<file path="src/rtl/hack_pkg.sv">
// Shared definitions for the Hack-style word memory blocks: word width, word type
// and the ram_reader state encoding.
package hack_pkg;

  localparam int DATA_W = 16;

  typedef logic [15:0] word_t;

  typedef enum logic [1:0] {
    IDLE  = 2'd0,
    FETCH = 2'd1,
    HOLD  = 2'd2,
    DONE  = 2'd3
  } ram_reader_state_t;

endpackage

</file>
<file path="src/rtl/ram_reader.sv">
// Burst reader for a Hack word RAM: streams `count` words from `start_addr` on valid/ready.
// Optional macro RAM_READER_ABORT_EN adds an abort input that drops an active burst.
module ram_reader #(
  parameter int DATA_W = hack_pkg::DATA_W,
  parameter int ADDR_W = 3
) (
  input  logic              clk,
  input  logic              rst_n,
  input  logic              start,
  input  logic [ADDR_W-1:0] start_addr,
  input  logic [ADDR_W:0]   count,
`ifdef RAM_READER_ABORT_EN
  input  logic              abort,
`endif
  output logic              busy,
  output logic              done,
  output logic [ADDR_W-1:0] mem_addr,
  input  logic [DATA_W-1:0] mem_rdata,
  output logic [DATA_W-1:0] out_data,
  output logic              out_valid,
  input  logic              out_ready
);

  import hack_pkg::*;

  localparam logic [ADDR_W:0]   REM_ONE = (ADDR_W+1)'(1);
  localparam logic [ADDR_W-1:0] PTR_ONE = ADDR_W'(1);

  ram_reader_state_t state, state_n;
  logic [ADDR_W-1:0] ptr;
  logic [ADDR_W:0]   remaining;
  logic              handshake;
  logic              abort_hit;

  assign mem_addr  = ptr;
  assign handshake = out_valid && out_ready;

`ifdef RAM_READER_ABORT_EN
  assign abort_hit = abort && (state == FETCH || state == HOLD);
`else
  assign abort_hit = 1'b0;
`endif

  always_comb begin
    state_n = state;
    case (state)
      IDLE:    if (start) state_n = (count == '0) ? DONE : FETCH;
      FETCH:   state_n = HOLD;
      HOLD:    if (handshake && remaining == REM_ONE) state_n = DONE;
      DONE:    state_n = IDLE;
      default: state_n = IDLE;
    endcase
    if (abort_hit) state_n = IDLE;
  end

  // Control and output register; out_data only moves on FETCH or a handshake,
  // so it stays put under backpressure regardless of memory activity.
  always_ff @(posedge clk or negedge rst_n) begin
    if (!rst_n) begin
      state     <= IDLE;
      ptr       <= '0;
      remaining <= '0;
      out_data  <= '0;
      out_valid <= 1'b0;
      busy      <= 1'b0;
      done      <= 1'b0;
    end else begin
      state <= state_n;
      busy  <= (state_n != IDLE);
      done  <= (state_n == DONE);
      if (abort_hit) begin
        out_valid <= 1'b0;
      end else begin
        case (state)
          IDLE: begin
            if (start && count != '0) begin
              ptr       <= start_addr;
              remaining <= count;
            end
          end
          FETCH: begin
            out_data  <= mem_rdata;
            out_valid <= 1'b1;
            ptr       <= ptr + PTR_ONE;
          end
          HOLD: begin
            if (handshake) begin
              if (remaining > REM_ONE) begin
                out_data  <= mem_rdata;
                ptr       <= ptr + PTR_ONE;
                remaining <= remaining - REM_ONE;
              end else begin
                out_valid <= 1'b0;
              end
            end
          end
          default: ;
        endcase
      end
    end
  end

endmodule

</file>
<file path="config.mk">
export PLATFORM = asap7
export DESIGN_NAME = ram_reader
export DESIGN_NICKNAME = d
export VERILOG_FILES = /design/src/rtl/hack_pkg.sv /design/src/rtl/ram_reader.sv
export SDC_FILE = /design/constraint.sdc
export NUM_CORES = 1
export LEC_CHECK = 0
export BUFFER_PORTS_ARGS = -buffer_cell BUFx2_ASAP7_75t_R
export CAP_MARGIN = 20
export CELL_PAD_IN_SITES_DETAIL_PLACEMENT = 0
export CELL_PAD_IN_SITES_GLOBAL_PLACEMENT = 2
export CORE_MARGIN = 1.2
export CORE_UTILIZATION = 34
export CORNER = BC
export DETAILED_ROUTE_END_ITERATION = 7
export GPL_TIMING_DRIVEN = 1
export PLACE_DENSITY = 0.8
export SYNTH_ARGS = -nofsm -noshare
export SYNTH_HDL_FRONTEND = slang
export SYNTH_SLANG_ARGS = --single-unit
</file>
<file path="constraint.sdc">
# times in ps, capacitances in fF
create_clock -name clk -period 240 [get_ports clk]
set_input_delay 24 -clock clk [delete_from_list [all_inputs] [get_ports clk]]
set_output_delay 24 -clock clk [all_outputs]
set_load 5 [all_outputs]
</file>
==> results of run 1 <==
[layout make-up]
cell class                 count  share of cell area, %
sequential                    28                  36.11
multi-input combinational     82                  30.51
timing repair buffer          70                  17.51
tap                           58                  5.754
inverter                      32                  4.960
tie                           28                  4.167
clock buffer                   3                 0.7440
clock inverter                 1                 0.2480
[worst reg2reg max path: stages (launching register included)]
cell	delay [ps]
DFFASRHQNx1_ASAP7_75t_R	56
AND3x2_ASAP7_75t_R	22
OR5x2_ASAP7_75t_R	66
NAND2x2_ASAP7_75t_R	47
AO21x1_ASAP7_75t_R	21
[routing by layer]
metal	up-vias	share of wire [%]	GRT usage (%)
M1	664	-	-
M3	104	48	10.54
M5	0	5.6	2.274
M2	923	38	11.85
M4	28	8.4	1.571
M6	0	0	0
M7	-	0	0
[layout by cell type, fill, tap and decap left out, types with 2 or more instances in the layout]
master	n
OR2x2_ASAP7_75t_R	4
AO221x1_ASAP7_75t_R	4
BUFx2_ASAP7_75t_R	70
TIEHIx1_ASAP7_75t_R	28
INVx1_ASAP7_75t_R	31
OA21x2_ASAP7_75t_R	4
NAND3x2_ASAP7_75t_R	2
NAND2x1_ASAP7_75t_R	3
BUFx3_ASAP7_75t_R	3
AND3x1_ASAP7_75t_R	19
AO32x1_ASAP7_75t_R	3
AO22x1_ASAP7_75t_R	3
DFFASRHQNx1_ASAP7_75t_R	28
AOI22x1_ASAP7_75t_R	3
XNOR2x2_ASAP7_75t_R	2
AO21x1_ASAP7_75t_R	17
AND2x2_ASAP7_75t_R	2
OAI21x1_ASAP7_75t_R	4
AOI21x1_ASAP7_75t_R	2
[path summary, 6_finish.rpt]
check | endpoint | slack, ps
worst max register to register | out_data[8]$_DFFE_PN0P_ | 15
max in group asynchronous | out_valid$_DFFE_PN0P_ | 212
worst min register to register | mem_addr[1]$_DFFE_PN0P_ | 42
worst min-delay path | out_data[7]$_DFFE_PN0P_ | 4
min in group clk | busy$_DFF_PN0_ | 5
worst max-delay path | out_data[8]$_DFFE_PN0P_ | 15
[repair_timing]
item                       CTS  global route
resized for setup            0             0
hold endpoints to repair    46             0
setup endpoints to repair    0             0
hold buffers                19             0
[kinds of logic after synthesis]
| kind of cell | Yosys count |
|---|---|
| AOI/OAI and AO/OA | 42 |
| buffers and inverters | 39 |
| and+or+nand+nor | 37 |
| DFF | 28 |
| xor gates and xnor gates | 3 |
| other | 1 |
[synthesized netlist by cell type, types with 2 or more instances]
library cell	instances
AND2x2_ASAP7_75t_R	2
OR2x2_ASAP7_75t_R	4
AO32x1_ASAP7_75t_R	3
AOI21x1_ASAP7_75t_R	2
AOI22x1_ASAP7_75t_R	3
OA21x2_ASAP7_75t_R	4
AO21x1_ASAP7_75t_R	17
NAND3x2_ASAP7_75t_R	2
AND3x1_ASAP7_75t_R	19
AO22x1_ASAP7_75t_R	3
BUFx6f_ASAP7_75t_R	5
NAND2x1_ASAP7_75t_R	3
DFFASRHQNx1_ASAP7_75t_R	28
AO221x1_ASAP7_75t_R	4
INVx1_ASAP7_75t_R	31
OAI21x1_ASAP7_75t_R	4
XNOR2x2_ASAP7_75t_R	2
[registers in the layout, summed over array words and instances (netlist names)]
name / flops
out_valid: 1
mem_addr: 3
done: 1
busy: 1
remaining: 4
out_data: 16
state: 2
[power groups by stage]
stage                     Sequential, mW  Combinational [mW]  Clock [mW]
after floorplan                    0.352               0.564           0
after global placement             0.355               0.671           0
after detailed placement           0.356               0.670           0
after CTS                          0.349               0.679      0.0761
after global routing               0.354               0.706      0.0820
final                              0.349               0.675      0.0737
[per-stage QoR]
stage               setup WS (ps)  cell area, um2  std cells  util [%]  power (mW)
finish                      15.12           29.39        302     46.97       1.097
global route                12.86           29.39        302     46.97       1.143
CTS                         18.67           29.39        302     46.97       1.104
detailed placement          26.29           27.72        279     44.29       1.025
global placement            30.37           27.72        279     44.29       1.026
floorplan                   59.63           23.20        177         -      0.9159
==> summary.json, run 1 <==
{
  "power_and_ir_drop": {
    "vdd_drop_max_mv": 5.839,
    "power.leakage_nw": 13.32,
    "power_frac_clock_pct": 6.7,
    "internal-power_mw": 0.6130,
    "power_switching_share_pct": 44.14,
    "powerDensity_mw_per_mm2": 37340,
    "power.sequential.fraction_pct": 31.8,
    "total_switching_power_mw": 0.4844,
    "pwr-share-comb_pct": 61.5
  },
  "synth": {
    "sequential_element_share_of_the_synthesized_area_pct": 48.21,
    "synthDominantCellAreaShare_pct": 48.21,
    "xor_xnor_portion_of_the_synthesized_cell_area_pct": 2.185,
    "postSynth.asyncResetShare_pct": 100.0,
    "post_synth.cell_area_avg_um2": 0.1468,
    "synth.ff_latch_count": 28,
    "ys.warnings.count": 1,
    "mapped_area_um2": 22.02,
    "synth_fa_ha_area_share_pct": 0,
    "synth_compound_gate_area_share_pct": 21.13,
    "main_flop_type_after_synthesis": "DFFASRHQNx1_ASAP7_75t_R",
    "netlist_top_cells_area": "DFFASRHQNx1_ASAP7_75t_R, AND3x1_ASAP7_75t_R, AO21x1_ASAP7_75t_R, INVx1_ASAP7_75t_R, BUFx6f_ASAP7_75t_R",
    "synth_comb_area_leader": "compound AO/OA/AOI/OAI gates",
    "synth_cell_types": 31,
    "synth.largest_area_cell": "DFFASRHQNx1_ASAP7_75t_R",
    "synth_cells": 150,
    "simple_gate_area_share_of_the_yosys_netlist_pct": 17.42
  },
  "setup_path": {
    "worst_path_dominant_cell_family": "simple AND/OR/NAND/NOR gates",
    "setup.worst_path.start": "remaining[1]$_DFFE_PN0P_",
    "critPathMaxStageDelay_ps": 66,
    "reg2regPathDepth": 4,
    "worstPathRequired_ps": 265,
    "r2r-start": "remaining[1]$_DFFE_PN0P_",
    "biggest_fanout_along_the_worst_timing_path": 21,
    "critPathKind": "flip-flop to flip-flop",
    "critical_path.startpoint_type": "flip-flop",
    "critical_path_depth": 4,
    "crit_buf_inv": 0,
    "crit_path_top_delay_cell": "OR5x2_ASAP7_75t_R",
    "timing.critical_path.cells": "AND3x2 -> OR5x2 -> NAND2x2 -> AO21x1",
    "cp-end-kind": "flip-flop",
    "cp.arrival_ps": 250
  },
  "floorplan": {
    "core_area_um2": 62.58,
    "floorplan.io_pins": 49,
    "start_util_pct": 35.18,
    "fp.dieArea_um2": 109.1,
    "die_h_um": 10.45,
    "placementRows": 29,
    "floorplan.die.width_um": 10.45
  },
  "status": {
    "run_status": "finished, final reports clean"
  },
  "sta": {
    "slew_viol_final": 0,
    "hold_violations": 0,
    "worst_slew_pin_slew_ps": 95.23,
    "final_period_demand_of_the_worst_path_ps": 224.9,
    "final-setup-viol-count": 0,
    "slew_headroom_pct": 70.24,
    "grt_setup_unrepaired": "false",
    "achievable-frequency_mhz": 4447,
    "final_skew_ps": 4.471,
    "hold_slack_ps": 3.864,
    "tns_ps": 0,
    "final.period_utilization_pct": 93.70
  },
  "placed_design": {
    "final_wtd_congestion": 0.5384,
    "portBuffers": 48,
    "post-dp-hpwl_um": 352.2
  },
  "routing": {
    "drt-initial-drc-count": 58,
    "m3_length_um": 222,
    "drc_errors": 0,
    "antenna_left": 0,
    "wl_um": 467,
    "vias": 1719,
    "detail_route.wirelength.m2_um": 178,
    "m4_length_um": 39,
    "dr.pass1.iters": 4,
    "viasPerCell": 5.692,
    "detail_route.wl_per_cell_um": 1.546
  },
  "cts": {
    "clock_tree.htree_level_count": 1,
    "numCtsBuffers": 3,
    "clock-root-buffer": "BUFx2_ASAP7_75t_R",
    "tritoncts": "done",
    "clk_path_buf_depth": 2,
    "cts_setup_buffers": 0,
    "clk_latency_ps": 39,
    "clock_transition_time_at_the_flip_flop_clock_pins_of_the_worst_setup_and_hold_paths_ps": 36,
    "cts.sinks": 28
  },
  "final_layout": {
    "n_antenna_cell": 0,
    "area.sequential_um2": 10.61,
    "area.growth.synth_to_final_pct": 33.51,
    "post_layout_nets": 272,
    "multiInputGateArea_um2": 8.967,
    "fraction_of_layout_cells_with_a_size_suffix_above_1_pct": 38.93,
    "fillerInstances": 366
  },
  "run": {
    "max_cap_violations": 0
  },
  "hold_path": {
    "holdCritPathClass": "primary input to asynchronous set/reset pin"
  },
  "grt": {
    "grt_pass1_wl_um": 766,
    "grt_start_max_net_pins": 29,
    "grt_remaining_overflow": 0,
    "grt.total_usage_pct": 5.367,
    "vias_in_the_first_global_route": 1657
  }
}
Power figures use the tool's default switching activity.
==> run 2: changes to the inputs <==
==> constraint.sdc (replaced) <==
# times in ps, capacitances in fF
create_clock -name clk -period 240 [get_ports clk]
set_input_delay 36 -clock clk [delete_from_list [all_inputs] [get_ports clk]]
set_output_delay 36 -clock clk [all_outputs]
set_load 5 [all_outputs]
==> run 2 against run 1 <==
Compared with the run above:
- clock-buffer cell count unchanged
- hold slack better by 0.32 ps
- sequential cell count did not move
- via count down 3.4%
- register-to-register slack barely moved
- routed wire length shrank 2.4%
- critical path depth unchanged
- fmax grew 0.18%
- critical endpoint is now out_data[9]$_DFFE_PN0P_
- largest power group unchanged
- highest routed layer unchanged
==> summary.json, run 2 (synthesis gave the netlist of run 1 again) <==
{
  "hold_path": {
    "holdCritPathClass": "primary input to asynchronous set/reset pin"
  },
  "cts": {
    "clock_tree.htree_level_count": 1,
    "cts.sinks": 28,
    "numCtsBuffers": 3,
    "clock-root-buffer": "BUFx2_ASAP7_75t_R",
    "cts.repair.resized": 0,
    "hold_buffers": 0,
    "clk_latency_ps": 39,
    "clock_transition_time_at_the_flip_flop_clock_pins_of_the_worst_setup_and_hold_paths_ps": 36,
    "clk_path_buf_depth": 2,
    "cts_setup_buffers": 0,
    "tritoncts": "done"
  },
  "sta": {
    "grt_setup_unrepaired": "false",
    "final_skew_ps": 4.331,
    "worst_slew_pin_slew_ps": 96.93,
    "final-setup-viol-count": 0,
    "hold_slack_ps": 4.185,
    "slew_viol_final": 0,
    "final.period_utilization_pct": 93.53,
    "tns_ps": 0,
    "hold_violations": 0,
    "achievable-frequency_mhz": 4455,
    "final_period_demand_of_the_worst_path_ps": 224.5,
    "slew_headroom_pct": 69.71
  },
  "setup_path": {
    "critPathKind": "flip-flop to flip-flop",
    "critical_path.startpoint_type": "flip-flop",
    "cp.arrival_ps": 250,
    "worstPathRequired_ps": 265,
    "cp-end-kind": "flip-flop",
    "critPathMaxStageDelay_ps": 66,
    "crit_buf_inv": 0,
    "biggest_fanout_along_the_worst_timing_path": 21,
    "crit_path_top_delay_cell": "OR5x2_ASAP7_75t_R",
    "reg2regPathDepth": 4,
    "r2r-start": "remaining[1]$_DFFE_PN0P_",
    "worst_path_dominant_cell_family": "simple AND/OR/NAND/NOR gates",
    "crit-reg2reg-capture": "out_data[9]$_DFFE_PN0P_",
    "worst_reg_to_reg_setup_slack_ps": 16,
    "timing.critical_path.cells": "AND3x2 -> OR5x2 -> NAND2x2 -> AO21x1"
  },
  "floorplan": {
    "floorplan.io_pins": 49,
    "start_util_pct": 35.18,
    "fp.dieArea_um2": 109.1,
    "core_area_um2": 62.58,
    "die_h_um": 10.45,
    "floorplan.die.width_um": 10.45,
    "placementRows": 29
  },
  "status": {
    "run_status": "finished, final reports clean"
  },
  "grt": {
    "grt_start_max_net_pins": 29,
    "vias_in_the_first_global_route": 1555,
    "grt_pass1_wl_um": 735,
    "grt.total_usage_pct": 5.180,
    "grt_remaining_overflow": 0
  },
  "routing": {
    "viasPerCell": 5.866,
    "antenna_left": 0,
    "drc_errors": 0,
    "detail_route.wl_per_cell_um": 1.611,
    "drt-initial-drc-count": 47,
    "wl_um": 456,
    "dr.pass1.iters": 4,
    "vias": 1660
  },
  "placed_design": {
    "post-dp-hpwl_um": 352.2,
    "detailed_place.area_um2": 27.72,
    "post-place-cells": 279,
    "final_wtd_congestion": 0.5384,
    "portBuffers": 48
  },
  "final_layout": {
    "final_cells": 283,
    "n_antenna_cell": 0,
    "regMostFlops": "out_data",
    "final_cell_mix": "BUFx2_ASAP7_75t_R, INVx1_ASAP7_75t_R, DFFASRHQNx1_ASAP7_75t_R, TIEHIx1_ASAP7_75t_R, AND3x1_ASAP7_75t_R",
    "area.growth.synth_to_final_pct": 27.22,
    "layout.cell_area.non_filler_um2": 28.01,
    "post_layout_nets": 253,
    "number_of_flip_flops_in_the_largest_register": 16,
    "layout.cells.most_common": "BUFx2_ASAP7_75t_R",
    "fraction_of_layout_cells_with_a_size_suffix_above_1_pct": 33.78
  },
  "power_and_ir_drop": {
    "power_frac_clock_pct": 6.8,
    "vdd_drop_max_mv": 5.836,
    "power_switching_share_pct": 44.32,
    "pwr-share-comb_pct": 61.3,
    "internal-power_mw": 0.6079,
    "powerDensity_mw_per_mm2": 38980,
    "power.leakage_nw": 12.49,
    "power.sequential.fraction_pct": 31.9,
    "total_switching_power_mw": 0.4839
  },
  "run": {
    "max_cap_violations": 0
  }
}
[run 2: cell types whose count changed in the layout (fill, tap and decap cells not counted), sizes merged]
cell / previous run / this run
BUF: 73 / 54
[run 2: power groups by stage]
stage	Combinational (mW)	Sequential (mW)	Clock, mW
2_1_floorplan	0.564	0.352	0
3_3_place_gp	0.671	0.355	0
3_5_place_dp	0.670	0.356	0
4_1_cts	0.672	0.349	0.0761
5_1_grt	0.699	0.354	0.0824
6_report	0.669	0.349	0.0737
[run 2: how the worst max path moves through the flow]
stage	start	end	slack [ps]	depth (start not counted)
2_1_floorplan	remaining[1]$_DFFE_PN0P_	mem_addr[0]$_DFFE_PN0P_	60	5
3_5_place_dp	remaining[1]$_DFFE_PN0P_	out_data[5]$_DFFE_PN0P_	26	4
3_3_place_gp	remaining[1]$_DFFE_PN0P_	out_data[1]$_DFFE_PN0P_	30	4
4_1_cts	remaining[1]$_DFFE_PN0P_	out_data[8]$_DFFE_PN0P_	19	4
5_1_grt	remaining[1]$_DFFE_PN0P_	out_data[9]$_DFFE_PN0P_	13	4
6_report	remaining[1]$_DFFE_PN0P_	out_data[9]$_DFFE_PN0P_	16	4
[run 2: cell type report]
class / instances / area, um2
Fill cell: 378 / 34.57
Clock buffer: 3 / 0.2187
Clock inverter: 1 / 0.07290
Sequential cell: 28 / 10.61
Timing Repair Buffer: 51 / 3.762
Inverter: 32 / 1.458
Multi-Input combinational cell: 82 / 8.967
Tie cell: 28 / 1.225
Tap cell: 58 / 1.691
[run 2: layer usage]
| layer | vias to the layer above | wire length, um | global-route usage [%] |
|---|---|---|---|
| M4 | 28 | 36 | 1.571 |
| M7 | - | 0 | 0 |
| M1 | 626 | - | - |
| M3 | 108 | 214 | 9.887 |
| M6 | 0 | 0 | 0 |
| M2 | 898 | 179 | 11.75 |
| M5 | 0 | 25 | 2.160 |
[run 2: worst register-to-register path: cells and delay by family, from the launching register on]
| family | cells | stage delay [ps] |
|---|---|---|
| AO/OA/AOI/OAI | 1 | 21 |
| AND/OR/NAND/NOR | 3 | 134 |
| flip-flops | 1 | 55 |
[run 2: stage by stage]
step / util (%) / setup slack, ps / power (mW)
floorplan: - / 59.63 / 0.9159
global placement: 44.29 / 30.37 / 1.026
detailed placement: 44.29 / 26.29 / 1.025
CTS: 44.76 / 18.67 / 1.097
global route: 44.76 / 13.13 / 1.136
finish: 44.76 / 15.52 / 1.092
==> run 3: changes to the inputs <==
- BUFFER_PORTS_ARGS: -buffer_cell BUFx2_ASAP7_75t_R -> unset
- CORE_ASPECT_RATIO: unset -> 1.4
- CORE_UTILIZATION: 34 -> 40
- CTS_CLUSTER_SIZE: unset -> 20
- DONT_BUFFER_PORTS: unset -> 1
- PLACE_DENSITY: 0.8 -> 0.79
==> run 3 against run 2 <==
Compared with the run above:
- clock power increased by 20%
- first-iteration DRC count decreased by 53%
- critical path depth up 1
- largest cell class unchanged
- critical endpoint is now out_data[10]$_DFFE_PN0P_
- design area fell by 6.5%
- sequential cell count unchanged
- hold slack better by 0.83 ps
==> summary.json, run 3 (synthesis gave the netlist of run 1 again) <==
{
  "cts": {
    "clk_latency_ps": 39,
    "clock_tree.htree_level_count": 1,
    "cts.repair.resized": 0,
    "clk_path_buf_depth": 2,
    "cts.sinks": 28,
    "cts_setup_buffers": 0,
    "numCtsBuffers": 3,
    "clock_transition_time_at_the_flip_flop_clock_pins_of_the_worst_setup_and_hold_paths_ps": 34,
    "tritoncts": "done",
    "clock-root-buffer": "BUFx2_ASAP7_75t_R"
  },
  "placed_design": {
    "post-place-cells": 235,
    "final_wtd_congestion": 0.5134,
    "dp_worst_setup_slack_ps": 43.49,
    "portBuffers": 0,
    "post-dp-hpwl_um": 335.6
  },
  "sta": {
    "finalWorstSetupSlack_ps": 36.83,
    "final_period_demand_of_the_worst_path_ps": 203.2,
    "achievable-frequency_mhz": 4922,
    "hold_violations": 0,
    "worst_slew_pin_slew_ps": 91.22,
    "final-setup-viol-count": 0,
    "hold_slack_ps": 5.012,
    "final.period_utilization_pct": 84.65,
    "slew_viol_final": 0,
    "tns_ps": 0,
    "final_skew_ps": 3.551,
    "slew_headroom_pct": 71.49,
    "grt_setup_unrepaired": "false"
  },
  "routing": {
    "viasPerCell": 5.884,
    "antenna_left": 0,
    "drc_errors": 0,
    "dr.pass1.iters": 3,
    "drt-initial-drc-count": 22,
    "detail_route.wl_per_cell_um": 1.695,
    "wl_um": 439,
    "vias": 1524
  },
  "floorplan": {
    "placementRows": 31,
    "core_area_um2": 51.98,
    "die_h_um": 11.18,
    "start_util_pct": 42.36,
    "fp.dieArea_um2": 96.91,
    "floorplan.io_pins": 49,
    "floorplan.die.width_um": 8.670
  },
  "final_layout": {
    "regMostFlops": "out_data",
    "final_cell_mix": "INVx1_ASAP7_75t_R, DFFASRHQNx1_ASAP7_75t_R, TIEHIx1_ASAP7_75t_R",
    "final_cells": 259,
    "layout.cells.most_common": "INVx1_ASAP7_75t_R",
    "n_antenna_cell": 0,
    "area.growth.synth_to_final_pct": 18.94,
    "multiInputGateArea_um2": 8.967,
    "fillerInstances": 286,
    "post-route-util_pct": 50.38,
    "area.sequential_um2": 10.61,
    "post_layout_nets": 225,
    "number_of_flip_flops_in_the_largest_register": 16,
    "fraction_of_layout_cells_with_a_size_suffix_above_1_pct": 24.37
  },
  "setup_path": {
    "setup.worst_path.start": "state[0]$_DFF_PN0_",
    "r2r-start": "state[0]$_DFF_PN0_",
    "cp.arrival_ps": 229,
    "critical_path.startpoint_type": "flip-flop",
    "crit_path_end": "out_data[10]$_DFFE_PN0P_",
    "reg2regPathDepth": 5,
    "worst_reg_to_reg_setup_slack_ps": 37,
    "crit-reg2reg-capture": "out_data[10]$_DFFE_PN0P_",
    "critPathKind": "flip-flop to flip-flop",
    "biggest_fanout_along_the_worst_timing_path": 16,
    "worstPathRequired_ps": 266,
    "cp-end-kind": "flip-flop"
  },
  "grt": {
    "grt_pass1_wl_um": 733,
    "vias_in_the_first_global_route": 1525,
    "grt_start_max_net_pins": 29,
    "grt_remaining_overflow": 0,
    "grt.total_usage_pct": 5.852
  },
  "status": {
    "run_status": "finished, final reports clean"
  },
  "power_and_ir_drop": {
    "vdd_drop_max_mv": 5.011,
    "powerDensity_mw_per_mm2": 39220,
    "power.leakage_nw": 11.35
  },
  "hold_path": {
    "holdCritPathClass": "primary input to flip-flop"
  },
  "run": {
    "max_cap_violations": 0
  }
}
-- run 3: cell type report --
type,instances,share of cell area [%]
Tap cell,62,6.904
Clock buffer,4,1.503
Timing Repair Buffer,23,6.570
Tie cell,28,4.677
Multi-Input combinational cell,82,34.24
Sequential cell,28,40.53
Inverter,32,5.568
-- run 3: worst min path at each step --
stage,depth (start not counted),start,endpoint
global placement,0,rst_n,out_data[10]$_DFFE_PN0P_
finish,2,out_ready,out_valid$_DFFE_PN0P_
global route,2,out_ready,out_valid$_DFFE_PN0P_
CTS,2,out_ready,out_valid$_DFFE_PN0P_
detailed placement,0,rst_n,out_data[10]$_DFFE_PN0P_
floorplan,0,rst_n,busy$_DFF_PN0_
-- run 3: routing by layer --
metal  wire (um)  up-vias  track usage [%]  share of wire [%]
M7             0        -                0                  0
M6             0        0                0                  0
M5            34        0            2.796                7.7
M4            41       31            2.500                9.3
M3           215       87            12.04                 49
M2           148      836            11.29                 34
M1             -      570                -                  -
-- run 3: what timing repair did --
item | 4_1_cts | 5_1_grt
hold endpoints to repair | 48 | 0
hold buffers | 20 | 0
endpoints found under the setup margin | 0 | 0
-- run 3: power breakdown --
part | internal (mW) | total [mW] | switching, mW
Sequential | 0.300 | 0.359 | 0.0591
Clock | 0.0360 | 0.0888 | 0.0527
Combinational | 0.230 | 0.579 | 0.349
Total | 0.566 | 1.03 | 0.461
-- run 3: metrics by stage --
| step | area (um2) | power (mW) |
|---|---|---|
| global route | 26.19 | 1.070 |
| detailed placement | 24.33 | 0.9371 |
| CTS | 26.19 | 1.035 |
| finish | 26.19 | 1.027 |
| global placement | 24.33 | 0.9323 |
| floorplan | 23.20 | 0.9159 |
-- run 3: critical path: stages, from the launching register on --
cell and delay [ps]:
DFFASRHQNx1_ASAP7_75t_R 71, INVx5_ASAP7_75t_R 14, NAND2x1_ASAP7_75t_R 35, BUFx3_ASAP7_75t_R 32, AND3x1_ASAP7_75t_R 21, AO21x1_ASAP7_75t_R 12
